[src/rtl/shift_pkg.sv]
// Shared mode encoding and stage-partitioning helpers for the pipelined barrel shifter.
package shift_pkg;

  localparam int unsigned MODE_W = 3;

  localparam logic [MODE_W-1:0] SHIFT_SLL = 3'd0;
  localparam logic [MODE_W-1:0] SHIFT_SRL = 3'd1;
  localparam logic [MODE_W-1:0] SHIFT_SRA = 3'd2;
  localparam logic [MODE_W-1:0] SHIFT_ROL = 3'd3;
  localparam logic [MODE_W-1:0] SHIFT_ROR = 3'd4;

  function automatic logic is_legal_mode(input logic [MODE_W-1:0] mode);
    return mode <= SHIFT_ROR;
  endfunction

  // The first (levels % stages) stages each take one extra mux level.
  function automatic int unsigned stage_levels(input int unsigned levels,
                                               input int unsigned stages,
                                               input int unsigned s);
    return (levels / stages) + ((s < (levels % stages)) ? 32'd1 : 32'd0);
  endfunction

  function automatic int unsigned stage_first(input int unsigned levels,
                                              input int unsigned stages,
                                              input int unsigned s);
    return s * (levels / stages) + ((s < (levels % stages)) ? s : (levels % stages));
  endfunction

endpackage

[src/rtl/shift_level.sv]
// One combinational barrel-shifter level: shifts or rotates by AMT when enabled.
module shift_level
  import shift_pkg::*;
#(
  parameter int unsigned WIDTH = 32,
  parameter int unsigned AMT   = 1
) (
  input  logic [WIDTH-1:0]  data,
  input  logic              en,
  input  logic [MODE_W-1:0] mode,
  output logic [WIDTH-1:0]  result
);

  always_comb begin
    result = data;
    if (en) begin
      case (mode)
        SHIFT_SLL: result = data << AMT;
        SHIFT_SRL: result = data >> AMT;
        SHIFT_SRA: result = WIDTH'($signed(data) >>> AMT);
        SHIFT_ROL: result = (data << AMT) | (data >> (WIDTH - AMT));
        SHIFT_ROR: result = (data >> AMT) | (data << (WIDTH - AMT));
        default:   result = data;
      endcase
    end
  end

endmodule

[src/rtl/pipelined_shifter.sv]
// Pipelined barrel shifter: log2(WIDTH) shift levels split over PIPE_STAGES register stages
// behind a valid/ready handshake, carrying a writeback tag and an illegal-mode flag.
module pipelined_shifter
  import shift_pkg::*;
#(
  parameter  int unsigned WIDTH       = 32,
  parameter  int unsigned PIPE_STAGES = 2,
  parameter  int unsigned TAG_W       = 5,
  localparam int unsigned SHAMT_W     = $clog2(WIDTH)
) (
  input  logic               clock,
  input  logic               reset,
  input  logic               in_valid,
  output logic               in_ready,
  input  logic [WIDTH-1:0]   in_data,
  input  logic [SHAMT_W-1:0] in_shamt,
  input  logic [MODE_W-1:0]  in_mode,
  input  logic [TAG_W-1:0]   in_tag,
  output logic               out_valid,
  input  logic               out_ready,
  output logic [WIDTH-1:0]   out_data,
  output logic [TAG_W-1:0]   out_tag,
  output logic               out_err
);

  localparam int unsigned LEVELS = SHAMT_W;

  // sin_* is the input side of each stage, *_q its register.
  logic [WIDTH-1:0]   sin_data  [PIPE_STAGES];
  logic [SHAMT_W-1:0] sin_shamt [PIPE_STAGES];
  logic [MODE_W-1:0]  sin_mode  [PIPE_STAGES];
  logic [TAG_W-1:0]   sin_tag   [PIPE_STAGES];
  logic               sin_err   [PIPE_STAGES];
  logic               sin_valid [PIPE_STAGES];

  logic [WIDTH-1:0]   data_q    [PIPE_STAGES];
  logic [SHAMT_W-1:0] shamt_q   [PIPE_STAGES];
  logic [MODE_W-1:0]  mode_q    [PIPE_STAGES];
  logic [TAG_W-1:0]   tag_q     [PIPE_STAGES];
  logic               err_q     [PIPE_STAGES];
  logic               valid_q   [PIPE_STAGES];

  logic               can_load  [PIPE_STAGES];
  logic               drain;

  // A stage may capture when it is empty or its content moves on this cycle.
  always_comb begin
    drain = out_ready;
    for (int s = int'(PIPE_STAGES) - 1; s >= 0; s--) begin
      drain       = drain | !valid_q[s];
      can_load[s] = drain;
    end
  end

  assign in_ready = can_load[0] & reset;

  for (genvar s = 0; s < PIPE_STAGES; s++) begin : g_stage
    localparam int unsigned First = stage_first(LEVELS, PIPE_STAGES, s);
    localparam int unsigned Nl    = stage_levels(LEVELS, PIPE_STAGES, s);

    logic [WIDTH-1:0] chain [Nl+1];

    if (s == 0) begin : g_in
      assign sin_valid[s] = in_valid;
      assign sin_data[s]  = in_data;
      assign sin_shamt[s] = in_shamt;
      assign sin_mode[s]  = in_mode;
      assign sin_tag[s]   = in_tag;
      assign sin_err[s]   = !is_legal_mode(in_mode);
    end else begin : g_link
      assign sin_valid[s] = valid_q[s-1];
      assign sin_data[s]  = data_q[s-1];
      assign sin_shamt[s] = shamt_q[s-1];
      assign sin_mode[s]  = mode_q[s-1];
      assign sin_tag[s]   = tag_q[s-1];
      assign sin_err[s]   = err_q[s-1];
    end

    assign chain[0] = sin_data[s];

    for (genvar j = 0; j < Nl; j++) begin : g_level
      shift_level #(
        .WIDTH (WIDTH),
        .AMT   (1 << (First + j))
      ) u_level (
        .data   (chain[j]),
        .en     (sin_shamt[s][First+j]),
        .mode   (sin_mode[s]),
        .result (chain[j+1])
      );
    end

    always_ff @(posedge clock or negedge reset) begin
      if (!reset) begin
        valid_q[s] <= 1'b0;
        data_q[s]  <= '0;
        shamt_q[s] <= '0;
        mode_q[s]  <= '0;
        tag_q[s]   <= '0;
        err_q[s]   <= 1'b0;
      end else if (can_load[s]) begin
        valid_q[s] <= sin_valid[s];
        if (sin_valid[s]) begin
          data_q[s]  <= chain[Nl];
          shamt_q[s] <= sin_shamt[s];
          mode_q[s]  <= sin_mode[s];
          tag_q[s]   <= sin_tag[s];
          err_q[s]   <= sin_err[s];
        end
      end
    end
  end

  assign out_valid = valid_q[PIPE_STAGES-1];
  assign out_data  = data_q[PIPE_STAGES-1];
  assign out_tag   = tag_q[PIPE_STAGES-1];
  assign out_err   = err_q[PIPE_STAGES-1];

endmodule

[config.mk]
export PLATFORM = asap7
export DESIGN_NAME = pipelined_shifter
export DESIGN_NICKNAME = d
export VERILOG_FILES = /design/src/rtl/shift_pkg.sv /design/src/rtl/shift_level.sv /design/src/rtl/pipelined_shifter.sv
export SDC_FILE = /design/constraint.sdc
export NUM_CORES = 1
export LEC_CHECK = 0
export BUFFER_PORTS_ARGS = -buffer_cell BUFx3_ASAP7_75t_R
export CAP_MARGIN = 20
export CORE_AREA = 1 1 17.7 17.9
export CORNER = TC
export CTS_CLUSTER_SIZE = 10
export DETAILED_ROUTE_END_ITERATION = 6
export DIE_AREA = 0 0 18.7 18.9
export PLACE_DENSITY = 0.68
export RECOVER_POWER = 25
export SLEW_MARGIN = 20
export SYNTH_ARGS = -nofsm -noshare
export SYNTH_HDL_FRONTEND = slang
export SYNTH_SLANG_ARGS = --single-unit
[constraint.sdc]
# times in ps, capacitances in fF
create_clock -name clock -period 410 [get_ports clock]
set_input_delay 61.5 -clock clock [delete_from_list [all_inputs] [get_ports clock]]
set_output_delay 61.5 -clock clock [all_outputs]
set_load 1 [all_outputs]
==> results of run 1 <==
[timing repair]
item                                    4_1_cts  5_1_grt
endpoints found under the setup margin        0        0
hold buffers                                  1        0
hold endpoints to repair                      1        0
[worst max-delay path: cells and delay by family, from the launching register on]
kind,cells,cell delay [ps]
AO/OA/AOI/OAI,5,174
buffers and inverters,1,49
flip-flops,1,85
AND/OR/NAND/NOR,1,40
[layout make-up]
| type | instances | area, sq um |
|---|---|---|
| clock buffers | 10 | 1.09 |
| clock inverters | 6 | 0.598 |
| fillers | 1444 | 152 |
| inverters | 68 | 2.97 |
| multi-input cells | 668 | 71.7 |
| flip-flops and latches | 83 | 31.5 |
| well taps | 124 | 3.62 |
| tie cells | 83 | 3.63 |
| repair buffers | 130 | 11.8 |
[placed cells by master, fill, tap and decap left out, types with 9 or more instances in the layout]
cell,Yosys,layout
AND2x2,47,47
AND3x1,21,21
AO21x1,101,100
AO221x1,45,45
AO32x1,18,18
AOI21x1,20,20
BUFx3,7,120
BUFx4,0,9
DFFASRHQNx1,83,83
INVx1,68,68
NAND2x1,66,66
NOR2x1,19,19
OA211x2,65,65
OA21x2,95,95
OAI21x1,15,15
OAI22x1,35,35
OR2x2,18,18
OR3x1,35,35
OR4x1,23,23
TIEHIx1,1,83
[stage by stage]
| stage | cell area, sq um | power, W | hold slack [ps] | cells |
|---|---|---|---|---|
| after floorplan | 119 | 0.000799 | 40.3 | 1017 |
| after global placement | 125 | 0.000893 | 57.1 | 1155 |
| after detailed placement | 125 | 0.000896 | 57.6 | 1155 |
| after CTS | 127 | 0.00104 | 3.61 | 1172 |
| after global routing | 127 | 0.00108 | 3.69 | 1172 |
| final | 127 | 0.00104 | 9.56 | 1172 |
[worst min path at each step]
stage | cells after the start | end | start
2_1_floorplan | 0 | data_q[32]$_DFFE_PN0P_ | reset
3_5_place_dp | 1 | out_data[26]$_DFFE_PN0P_ | out_data[26]$_DFFE_PN0P_
4_1_cts | 1 | out_data[20]$_DFFE_PN0P_ | reset
3_3_place_gp | 1 | out_data[26]$_DFFE_PN0P_ | out_data[26]$_DFFE_PN0P_
6_report | 2 | sin_tag[1]$_DFFE_PN0P_ | in_tag[1]
5_1_grt | 2 | sin_tag[4]$_DFFE_PN0P_ | in_tag[4]
[logic make-up after synthesis]
| logic type | after synthesis |
|---|---|
| and+or+nand+nor | 237 |
| AOI/OAI and AO/OA | 427 |
| xor gates and xnor gates | 4 |
| buffers and inverters | 183 |
| other | 1 |
| DFF | 83 |
[flip-flops by register name, indices dropped and copies added, names as in the netlist]
name and count:
data_q 32, err_q 1, mode_q 3, out_data 32, out_err 1, out_tag 5, out_valid 1, shamt_q 2
sin_tag 5, sin_valid 1
[cells in the mapped netlist (all sizes together), types with 15 or more instances]
cell type | n | share of area (%)
AND2 | 48 | 3.7
AND3 | 21 | 1.6
AO21 | 101 | 7.7
AO221 | 45 | 5.7
AO32 | 18 | 1.8
AOI21 | 20 | 2.0
BUF | 115 | 7.6
DFFASRHQN | 83 | 27
INV | 68 | 2.6
NAND2 | 66 | 5.0
NOR2 | 19 | 1.4
OA21 | 95 | 8.4
OA211 | 65 | 6.6
OAI21 | 15 | 1.5
OAI22 | 35 | 4.4
OR2 | 18 | 1.4
OR3 | 35 | 2.7
OR4 | 23 | 2.0
[routing by layer]
metal	GRT usage, %	vias to the layer above	wire, um
M1	-	3584	-
M2	24.5	5238	1020
M3	18.9	879	1400
M4	2.30	106	423
M5	2.26	0	85
M6	0	0	0
M7	0	-	0
[power by group through the flow]
stage | Clock (W) | Combinational [W] | Sequential [W]
detailed placement | 0 | 0.000534 | 0.000362
finish | 0.000147 | 0.000537 | 0.000356
CTS | 0.000149 | 0.000535 | 0.000355
global route | 0.000156 | 0.000562 | 0.000359
global placement | 0 | 0.000531 | 0.000361
floorplan | 0 | 0.000451 | 0.000349
==> metrics.md, run 1 <==
| Metric | Value |
|---|---|
| Status | `finished, final reports clean` |
| Switching power total | `0.000415 W` |
| Leak Pwr | `87.6 nW` |
| Post-route ant nets | `0` |
| YS warnings | `1` |
| Inserted Clock Buffers | `9` |
| Layout Utilization | `45.6%` |
| Yosys cell types | `38` |
| Slowest Stage Delay on Critical Path | `85 ps` |
| Top_reg_cell synth | `DFFASRHQNx1` |
| RSZ-0062 raised after global routing | `no` |
| Critical Path Fanout Max | `18` |
| Endpoint class of the critical path | `flop` |
| Startpoint Class | `flop` |
| Row cnt | `62` |
| Final Setup Violations | `0` |
| Flop-to-flop setup slack | `53 ps` |
| Initial core utilization | `41.3%` |
| Fmax | `2800 MHz` |
| Gate power share | `51.6%` |
| Ys async rst share | `100%` |
| Port Buffers | `88` |
| VDD IR max | `0.00496 V` |
| Syn Inst Count | `935` |
| CP max-delay cell | `DFFASRHQNx1` |
| Worst min-delay path category | `input port to flop` |
| Worst-path clk slew | `28 ps` |
| Critical R2R Launch | `mode_q[3]$_DFFE_PN0P_` |
| Seq/Total Area, Yosys | `27.4%` |
| First-pass GRT wire length | `4490 um` |
| Synthesized-area fraction occupied by adder cells | `0%` |
| Least-Margin Pin Slew | `210 ps` |
| Sequential power share | `34.2%` |
| Total Nets Final | `1092` |
| Worst r2r dst | `out_data[20]$_DFFE_PN0P_` |
| Final Hold Fails | `0` |
| Root buffer cell | `BUFx4` |
| CTS sink count | `83` |
| Clock power share | `14.1%` |
| Sw Share | `39.9%` |
| Synth Area per Inst | `0.123 sq um` |
| DRC violation count after routing | `0` |
| Worst Skew | `4.99 ps` |
| Arrival @ worst endpoint | `419 ps` |
| Simple-gate area share of the yosys netlist | `18.5%` |
| Post-Synthesis Cell Area | `115 sq um` |
| Critical-path cell list | `AND2x2, OAI21x1, BUFx3, OAI22x1, OA21x2, OA211x2, AO21x1` |
| Compound-cell area share of the yosys netlist | `43.3%` |
| Post-CTS sizing | `0` |
| Area growth from synthesis to layout | `10.4%` |
| Fraction of layout instances using a drive strength above 1 | `38.3%` |
| # IOs | `89` |
| Headroom to the max-slew limit | `34.3%` |
| Largest family of logic cells by synthesized area | `compound AO/OA/AOI/OAI gates` |
| Pins Over Slew Limit | `0` |
| Crit path required time | `472 ps` |
| Pwr/cell area | `8190 mW/mm^2` |
| Placement-stage worst setup slack | `27.1 ps` |
| Detailed Route Iter0 Violations | `414` |
| Crit Path Category | `flop to flop` |
| GRT Total Usage | `9.79%` |
| Latest clock arrival within the worst-skew pair | `67 ps` |
| Post-route setup slack | `53.0 ps` |
| Final WL | `2930 um` |
| Routed WL per cell | `2.50 um` |
| Int Power | `0.000624 W` |
| Post-Route Setup TNS | `0 ps` |
| Max Cap Violations | `0` |
| FF-to-FF path depth | `7` |
| CTS tree | `built` |
| Core footprint | `278 sq um` |
| Die ar. | `353 sq um` |
| Fin crit share | `87.1%` |
| DIE WIDTH | `18.7 um` |
| Number of diodes | `0` |
| Htree depth | `3` |
| Detailed Place HPWL | `2250 um` |
| Via count | `9807` |
| First drt pass iteration count | `5` |
| XOR/XNOR Fraction of Synth Area | `0.558%` |
| Critical Path End | `out_data[20]$_DFFE_PN0P_` |
| Post-CTS setup buffer count | `0` |
| Synth Register Bits | `83` |
| Post-layout min period | `357 ps` |
| Crit path from | `mode_q[3]$_DFFE_PN0P_` |
| Die Height | `18.9 um` |
| Overflow after GRT | `0` |
| RD Place Congestion | `0.627` |
| Clk buf depth | `2` |
| DR vias/cell | `8.37` |
| Vias in the first global route | `8318` |
| Largest net degree at the start of global routing | `49` |
Note: power is estimated with default switching activity, not from simulation.
==> run 2, diff against run 1 <==
==> constraint.sdc (replaced) <==
# times in ps, capacitances in fF
create_clock -name clock -period 460 [get_ports clock]
set_input_delay 69 -clock clock [delete_from_list [all_inputs] [get_ports clock]]
set_output_delay 69 -clock clock [all_outputs]
set_load 1 [all_outputs]
==> run 2 against run 1 <==
Against the previous run: routed wire length up 0.48%; design area fell by 1.0%; worst hold slack better by 0.90 ps; clock power shrank 20%; setup slack improved by 47 ps; flip-flop and latch count unchanged; clock skew increased by 0.21 ps.
==> metrics.md, run 2 (synthesis results as in run 1) <==
| Metric | Value |
|---|---|
| Status | `finished, final reports clean (unchanged)` |
| Routed length on M3 | `1400 um (about the same)` |
| RSZ-0062 raised after global routing | `no (unchanged)` |
| Slowest Stage Delay on Critical Path | `96 ps (was 85 ps)` |
| CP max-delay cell | `DFFASRHQNx1 (unchanged)` |
| Commonest non-fill, non-tap cells in the layout | `BUFx3, AO21x1, OA21x2 (unchanged)` |
| Latest clock arrival within the worst-skew pair | `66 ps (was 67 ps)` |
| Grt M3 use | `19.0% (was 18.9%)` |
| CTS tree | `built (unchanged)` |
| Initial core utilization | `41.3% (unchanged)` |
| Critical Path Stages | `8 (was 7)` |
| Final Setup Violations | `0 (unchanged)` |
| DIE WIDTH | `18.7 um (unchanged)` |
| Via count | `9909 (was 9807)` |
| Startpoint Class | `flop (unchanged)` |
| Fraction of layout instances using a drive strength above 1 | `37.7% (was 38.3%)` |
| RD Place Congestion | `0.645 (was 0.627)` |
| Least-Margin Pin Slew | `209 ps (was 210 ps)` |
| CP top delay family | `compound AO/OA/AOI/OAI gates (unchanged)` |
| Detailed Place HPWL | `2250 um (about the same)` |
| CTS sink count | `83 (unchanged)` |
| Fmax | `2780 MHz (was 2800 MHz)` |
| Clk buf depth | `2 (unchanged)` |
| Root buffer cell | `BUFx4 (unchanged)` |
| GRT Total Usage | `9.73% (was 9.79%)` |
| First-pass GRT wire length | `4480 um (was 4490 um)` |
| Wl on M2 | `1070 um (was 1020 um)` |
| Placement-stage worst setup slack | `49.4 ps (was 27.1 ps)` |
| Busiest grt layer | `M2 (unchanged)` |
| WL M4 | `392 um (was 423 um)` |
| Fin crit share | `78.3% (was 87.1%)` |
| Core footprint | `278 sq um (unchanged)` |
| Worst-path clk slew | `27 ps (was 28 ps)` |
| # IOs | `89 (unchanged)` |
| Largest net degree at the start of global routing | `47 (was 49)` |
| # hold bufs at CTS | `0 (was 1)` |
| First drt pass iteration count | `4 (was 5)` |
| Hold Path Depth | `2 (unchanged)` |
| Inserted Clock Buffers | `9 (unchanged)` |
| Arrival @ worst endpoint | `419 ps (about the same)` |
| Number of diodes | `0 (unchanged)` |
| Area growth from synthesis to layout | `9.30% (was 10.4%)` |
| Headroom to the max-slew limit | `34.6% (was 34.3%)` |
| Post-layout min period | `360 ps (was 357 ps)` |
| Critical R2R Launch | `mode_q[4]$_DFFE_PN0P_ (was mode_q[3]$_DFFE_PN0P_)` |
| Post-route setup slack | `99.9 ps (was 53.0 ps)` |
| Crit path required time | `519 ps (was 472 ps)` |
| Most common cell after layout, fill and taps aside | `BUFx3 (unchanged)` |
| Overflow after GRT | `0 (unchanged)` |
| Row cnt | `62 (unchanged)` |
| Routed WL per cell | `2.53 um (was 2.50 um)` |
| Crit Path Category | `flop to flop (unchanged)` |
| Worst min-delay path category | `input port to flop (unchanged)` |
| Detailed Route Iter0 Violations | `470 (was 414)` |
| Flop-to-flop setup slack | `100 ps (was 53 ps)` |
| Die Height | `18.9 um (unchanged)` |
| DR vias/cell | `8.53 (was 8.37)` |
| Post-CTS sizing | `0 (unchanged)` |
| Worst r2r dst | `out_data[22]$_DFFE_PN0P_ (was out_data[20]$_DFFE_PN0P_)` |
| Die ar. | `353 sq um (unchanged)` |
| Final WL | `2940 um (was 2930 um)` |
| Critical-path cell list | `NAND2x1, AO21x2, BUFx6f, NAND2x1, OA21x2, AO21x1, OA211x2, AO21x1 (was AND2x2, OAI21x1, BUFx3, OAI22x1, OA21x2, OA211x2, AO21x1)` |
| Leak Pwr | `85.7 nW (was 87.6 nW)` |
| VDD IR max | `0.00409 V (was 0.00496 V)` |
| Worst Skew | `5.20 ps (was 4.99 ps)` |
| Total Nets Final | `1083 (was 1092)` |
| Endpoint class of the critical path | `flop (unchanged)` |
| Max Cap Violations | `0 (unchanged)` |
| Post-route ant nets | `0 (unchanged)` |
| Post-CTS setup buffer count | `0 (unchanged)` |
| Pwr/cell area | `7230 mW/mm^2 (was 8190 mW/mm^2)` |
| DRC violation count after routing | `0 (unchanged)` |
| Vias in the first global route | `8374 (was 8318)` |
| Critical Path Fanout Max | `46 (was 18)` |
| Worst Hold End | `out_valid$_DFFE_PN0P_ (was sin_tag[1]$_DFFE_PN0P_)` |
| M2 Usage GRT | `24.0% (was 24.5%)` |
| Htree depth | `3 (unchanged)` |
| Hold Crit Start | `out_ready (was in_tag[1])` |
| FF-to-FF path depth | `8 (was 7)` |
| Final Hold Fails | `0 (unchanged)` |
| Pins Over Slew Limit | `0 (unchanged)` |
| Post-Route Setup TNS | `0 ps (unchanged)` |
| Worst path bufs/invs | `1 (unchanged)` |
| Global routing M4 resource utilization | `2.64% (was 2.30%)` |
| Port Buffers | `88 (unchanged)` |
run 2: changes by cell type in the layout (fill, tap and decap cells not counted), sizes merged:
cell  change
BUF      -10
run 2: area by class of cell:
class / instances / area [sq um]
fill: 1438 / 153
multi-input combinational: 668 / 71.7
sequential: 83 / 31.5
timing repair buffer: 121 / 10.8
tie: 83 / 3.63
tap: 124 / 3.62
inverter: 68 / 2.97
clock buffer: 9 / 0.919
clock inverter: 6 / 0.510
run 2: worst max path at each step:
stage	slack (ps)	end	start
floorplan	106	data_q[39]$_DFFE_PN0P_	in_mode[0]
global placement	53	data_q[40]$_DFFE_PN0P_	in_mode[1]
detailed placement	49	data_q[39]$_DFFE_PN0P_	in_mode[1]
CTS	109	out_data[22]$_DFFE_PN0P_	mode_q[4]$_DFFE_PN0P_
global route	92	out_data[22]$_DFFE_PN0P_	mode_q[4]$_DFFE_PN0P_
finish	100	out_data[22]$_DFFE_PN0P_	mode_q[4]$_DFFE_PN0P_
run 2: through the flow:
step	cell area [sq um]	util [%]	hold slack [ps]	power, W	cells
floorplan	119	-	47.8	0.000712	1017
global placement	124	44.6	57.2	0.000791	1147
detailed placement	124	44.6	57.4	0.000795	1147
CTS	126	45.1	8.13	0.000909	1162
global route	126	45.1	5.41	0.000941	1162
finish	126	45.1	10.5	0.000908	1162
run 2: layer usage:
metal,vias up,share of wire (%)
M1,3565,-
M2,5339,36
M3,900,48
M4,103,13
M5,2,2.7
M6,0,0.034
M7,-,0
run 2: report_power, final:
group          internal [W]  switching (W)  total, W
clock network     0.0000417      0.0000753  0.000117
registers          0.000264      0.0000522  0.000317
logic              0.000238       0.000236  0.000474
total              0.000544       0.000364  0.000908
run 2: worst register-to-register path, stage by stage (launching register included):
cell and delay (ps):
DFFASRHQNx1 96, NAND2x1 30, AO21x2 46, BUFx6f 50, NAND2x1 28, OA21x2 23, AO21x1 21, OA211x2 35
AO21x1 24
==> run 3, diff against run 2 <==
--- a/config.mk
+++ b/config.mk
@@ -12,7 +12,7 @@
 export CTS_CLUSTER_SIZE = 10
 export DETAILED_ROUTE_END_ITERATION = 6
 export DIE_AREA = 0 0 18.7 18.9
-export PLACE_DENSITY = 0.68
+export PLACE_DENSITY = 0.7
 export RECOVER_POWER = 25
 export SLEW_MARGIN = 20
 export SYNTH_ARGS = -nofsm -noshare
==> constraint.sdc (replaced) <==
# times in ps, capacitances in fF
create_clock -name clock -period 330 [get_ports clock]
set_input_delay 49.5 -clock clock [delete_from_list [all_inputs] [get_ports clock]]
set_output_delay 49.5 -clock clock [all_outputs]
set_load 1 [all_outputs]
==> run 3 against run 2 <==
Against the previous run: setup slack lost 89 ps; flip-flop and latch count did not move; highest routed layer is now M5; via count is 0.56% higher; global-route usage is 0.12 points higher; worst hold slack lost 5.9 ps; combinational power increased by 50%; the run now ends with slew limit unresolved; clock skew increased by 0.53 ps; die area unchanged; utilization increased by 3.0 points; critical path type unchanged; critical path depth rose by 1.
==> metrics.md, run 3 (synthesis results as in run 1) <==
| Metric | Value |
|---|---|
| Post-CTS sizing | `0 (unchanged)` |
| Final WL | `2940 um (about the same)` |
| CP top delay family | `compound AO/OA/AOI/OAI gates (unchanged)` |
| Port Buffers | `88 (unchanged)` |
| Status | `finished, violations left (was finished, final reports clean)` |
| Routed WL per cell | `2.37 um (was 2.53 um)` |
| RD Place Congestion | `0.608 (was 0.645)` |
| Global routing M4 resource utilization | `2.19% (was 2.64%)` |
| Fmax | `3130 MHz (was 2780 MHz)` |
| Switching power total | `0.000522 W (was 0.000364 W)` |
| Die Height | `18.9 um (unchanged)` |
| Via count | `9964 (was 9909)` |
| Slowest Stage Delay on Critical Path | `70 ps (was 96 ps)` |
| Fraction of layout instances using a drive strength above 1 | `42.0% (was 37.7%)` |
| Inserted Clock Buffers | `9 (unchanged)` |
| M2 Usage GRT | `24.6% (was 24.0%)` |
| Sequential power share | `32.9% (was 34.9%)` |
| Root buffer cell | `BUFx4 (unchanged)` |
| Hold Crit Start | `out_ready (unchanged)` |
| Largest net degree at the start of global routing | `84 (was 47)` |
| Worst Skew | `5.73 ps (was 5.20 ps)` |
| Final Setup Violations | `0 (unchanged)` |
| Area growth from synthesis to layout | `16.7% (was 9.30%)` |
| Placement-stage worst setup slack | `-18.9 ps (was 49.4 ps)` |
| Grt M3 use | `19.4% (was 19.0%)` |
| Failing checks | `slew limit` |
| Vias in the first global route | `8616 (was 8374)` |
| Pwr/cell area | `9920 mW/mm^2 (was 7230 mW/mm^2)` |
| Endpoint class of the critical path | `flop (unchanged)` |
| Busiest grt layer | `M2 (unchanged)` |
| Total Nets Final | `1160 (was 1083)` |
| Design Area, Final | `134 sq um (was 126 sq um)` |
| Crit Path Category | `flop to flop (unchanged)` |
| Most common cell after layout, fill and taps aside | `BUFx3 (unchanged)` |
| Reg area | `31.5 sq um (unchanged)` |
| First drt pass iteration count | `4 (unchanged)` |
| Clk buf depth | `2 (unchanged)` |
| Worst-path clk slew | `28 ps (was 27 ps)` |
| Headroom to the max-slew limit | `-11.4% (was 34.6%)` |
| Initial core utilization | `41.3% (unchanged)` |
| Detailed Place HPWL | `2310 um (was 2250 um)` |
| Fillers | `1434 (was 1438)` |
| DR vias/cell | `8.04 (was 8.53)` |
| Post-layout min period | `319 ps (was 360 ps)` |
| Arrival @ worst endpoint | `379 ps (was 419 ps)` |
| Gate power share | `53.4% (was 52.2%)` |
| Overflow after GRT | `0 (unchanged)` |
| Clock power share | `13.7% (was 12.9%)` |
| Worst path bufs/invs | `2 (was 1)` |
| CTS tree | `built (unchanged)` |
| Area of the multi-input gates | `71.7 sq um (unchanged)` |
| Crit path from | `mode_q[5]$_DFFE_PN0P_ (was mode_q[4]$_DFFE_PN0P_)` |
| Most common cell on crit path | `AO21x1` |
| Commonest non-fill, non-tap cells in the layout | `BUFx3, AO21x1, OA21x2 (unchanged)` |
| Htree depth | `3 (unchanged)` |
| Critical R2R Launch | `mode_q[5]$_DFFE_PN0P_ (was mode_q[4]$_DFFE_PN0P_)` |
| DRC violation count after routing | `0 (unchanged)` |
| Area of placed instances | `132 sq um (was 124 sq um)` |
| Core footprint | `278 sq um (unchanged)` |
| Row cnt | `62 (unchanged)` |
| VDD IR max | `0.00681 V (was 0.00409 V)` |
| Critical-path cell list | `BUFx3, AOI21x1, AO21x1, BUFx6f, OAI22x1, OA21x2, AO21x1, OA211x2, AO21x1 (was NAND2x1, AO21x2, BUFx6f, NAND2x1, OA21x2, AO21x1, OA211x2, AO21x1)` |
| Post-route setup slack | `11.0 ps (was 99.9 ps)` |
| Latest clock arrival within the worst-skew pair | `66 ps (about the same)` |
| DIE WIDTH | `18.7 um (unchanged)` |
| Crit path required time | `390 ps (was 519 ps)` |
| Final Hold Fails | `0 (unchanged)` |
| Worst min-delay path category | `input port to flop (unchanged)` |
| Least-Margin Pin Slew | `357 ps (was 209 ps)` |
| Int Power | `0.000808 W (was 0.000544 W)` |
| Pins Over Slew Limit | `84 (was 0)` |
| Die ar. | `353 sq um (unchanged)` |
| Number of diodes | `0 (unchanged)` |
| Fin crit share | `96.7% (was 78.3%)` |
| # IOs | `89 (unchanged)` |
| Sw Share | `39.2% (was 40.1%)` |
| CP max-delay cell | `DFFASRHQNx1 (unchanged)` |
| Startpoint Class | `flop (unchanged)` |
| RSZ-0062 raised after global routing | `no (unchanged)` |
| Leak Pwr | `97.3 nW (was 85.7 nW)` |
| Critical Path Fanout Max | `24 (was 46)` |
| Max Cap Violations | `0 (unchanged)` |
| Detailed Route Iter0 Violations | `489 (was 470)` |
| First-pass GRT wire length | `4540 um (was 4480 um)` |
| CTS sink count | `83 (unchanged)` |
| GRT Total Usage | `9.85% (was 9.73%)` |
| Post-route ant nets | `0 (unchanged)` |
| Layout Utilization | `48.2% (was 45.1%)` |
run 3: stage by stage:
step,power [W],hold WS [ps],instances,TNS [ps]
after detailed placement,0.00115,57.4,1215,-363
after CTS,0.00133,4.21,1240,0
after floorplan,0.000993,28.3,1017,-0.596
after global routing,0.00138,1.93,1240,0
final,0.00133,4.56,1240,0
after global placement,0.00114,57.1,1215,-308
run 3: final cells by class:
| class | count | share of cell area, % |
|---|---|---|
| Clock buffer | 10 | 0.837 |
| Clock inverter | 6 | 0.576 |
| Sequential cell | 83 | 23.5 |
| Multi-Input combinational cell | 668 | 53.5 |
| Timing Repair Buffer | 198 | 14.0 |
| Tie cell | 83 | 2.71 |
| Inverter | 68 | 2.22 |
| Tap cell | 124 | 2.70 |
run 3: path summary, 6_finish.rpt:
| check | slack (ps) | end | depth (start not counted) |
|---|---|---|---|
| max reg2reg | 11 | out_data[18]$_DFFE_PN0P_ | 9 |
| min | 5 | out_valid$_DFFE_PN0P_ | 3 |
| max | 11 | out_data[18]$_DFFE_PN0P_ | 9 |
| min reg2reg | 56 | out_data[27]$_DFFE_PN0P_ | 1 |
| max in group asynchronous | 184 | sin_tag[3]$_DFFE_PN0P_ | 2 |
| min in group asynchronous | 72 | out_data[16]$_DFFE_PN0P_ | 2 |
run 3: metal layers:
layer,vias up,wire [um]
M7,-,0
M6,0,0
M1,3720,-
M2,5356,1060
M4,77,369
M5,0,74
M3,811,1430
run 3: timing repair:
action,in CTS,in global routing
setup buffers,1,0
endpoints found under the setup margin,2,0
hold buffers,8,0
endpoints found under the hold margin,8,0
run 3: tightest hold or removal path, cell delays in order:
cell and delay (ps):
BUFx2 13, BUFx3 17, OAI21x1 9
run 3: power by group through the flow:
stage	Clock [W]	Combinational [W]	Sequential, W
finish	0.000183	0.000709	0.000438
CTS	0.000187	0.000708	0.000437
global route	0.000195	0.000741	0.000442
floorplan	0	0.000560	0.000433
global placement	0	0.000697	0.000445
detailed placement	0	0.000702	0.000447
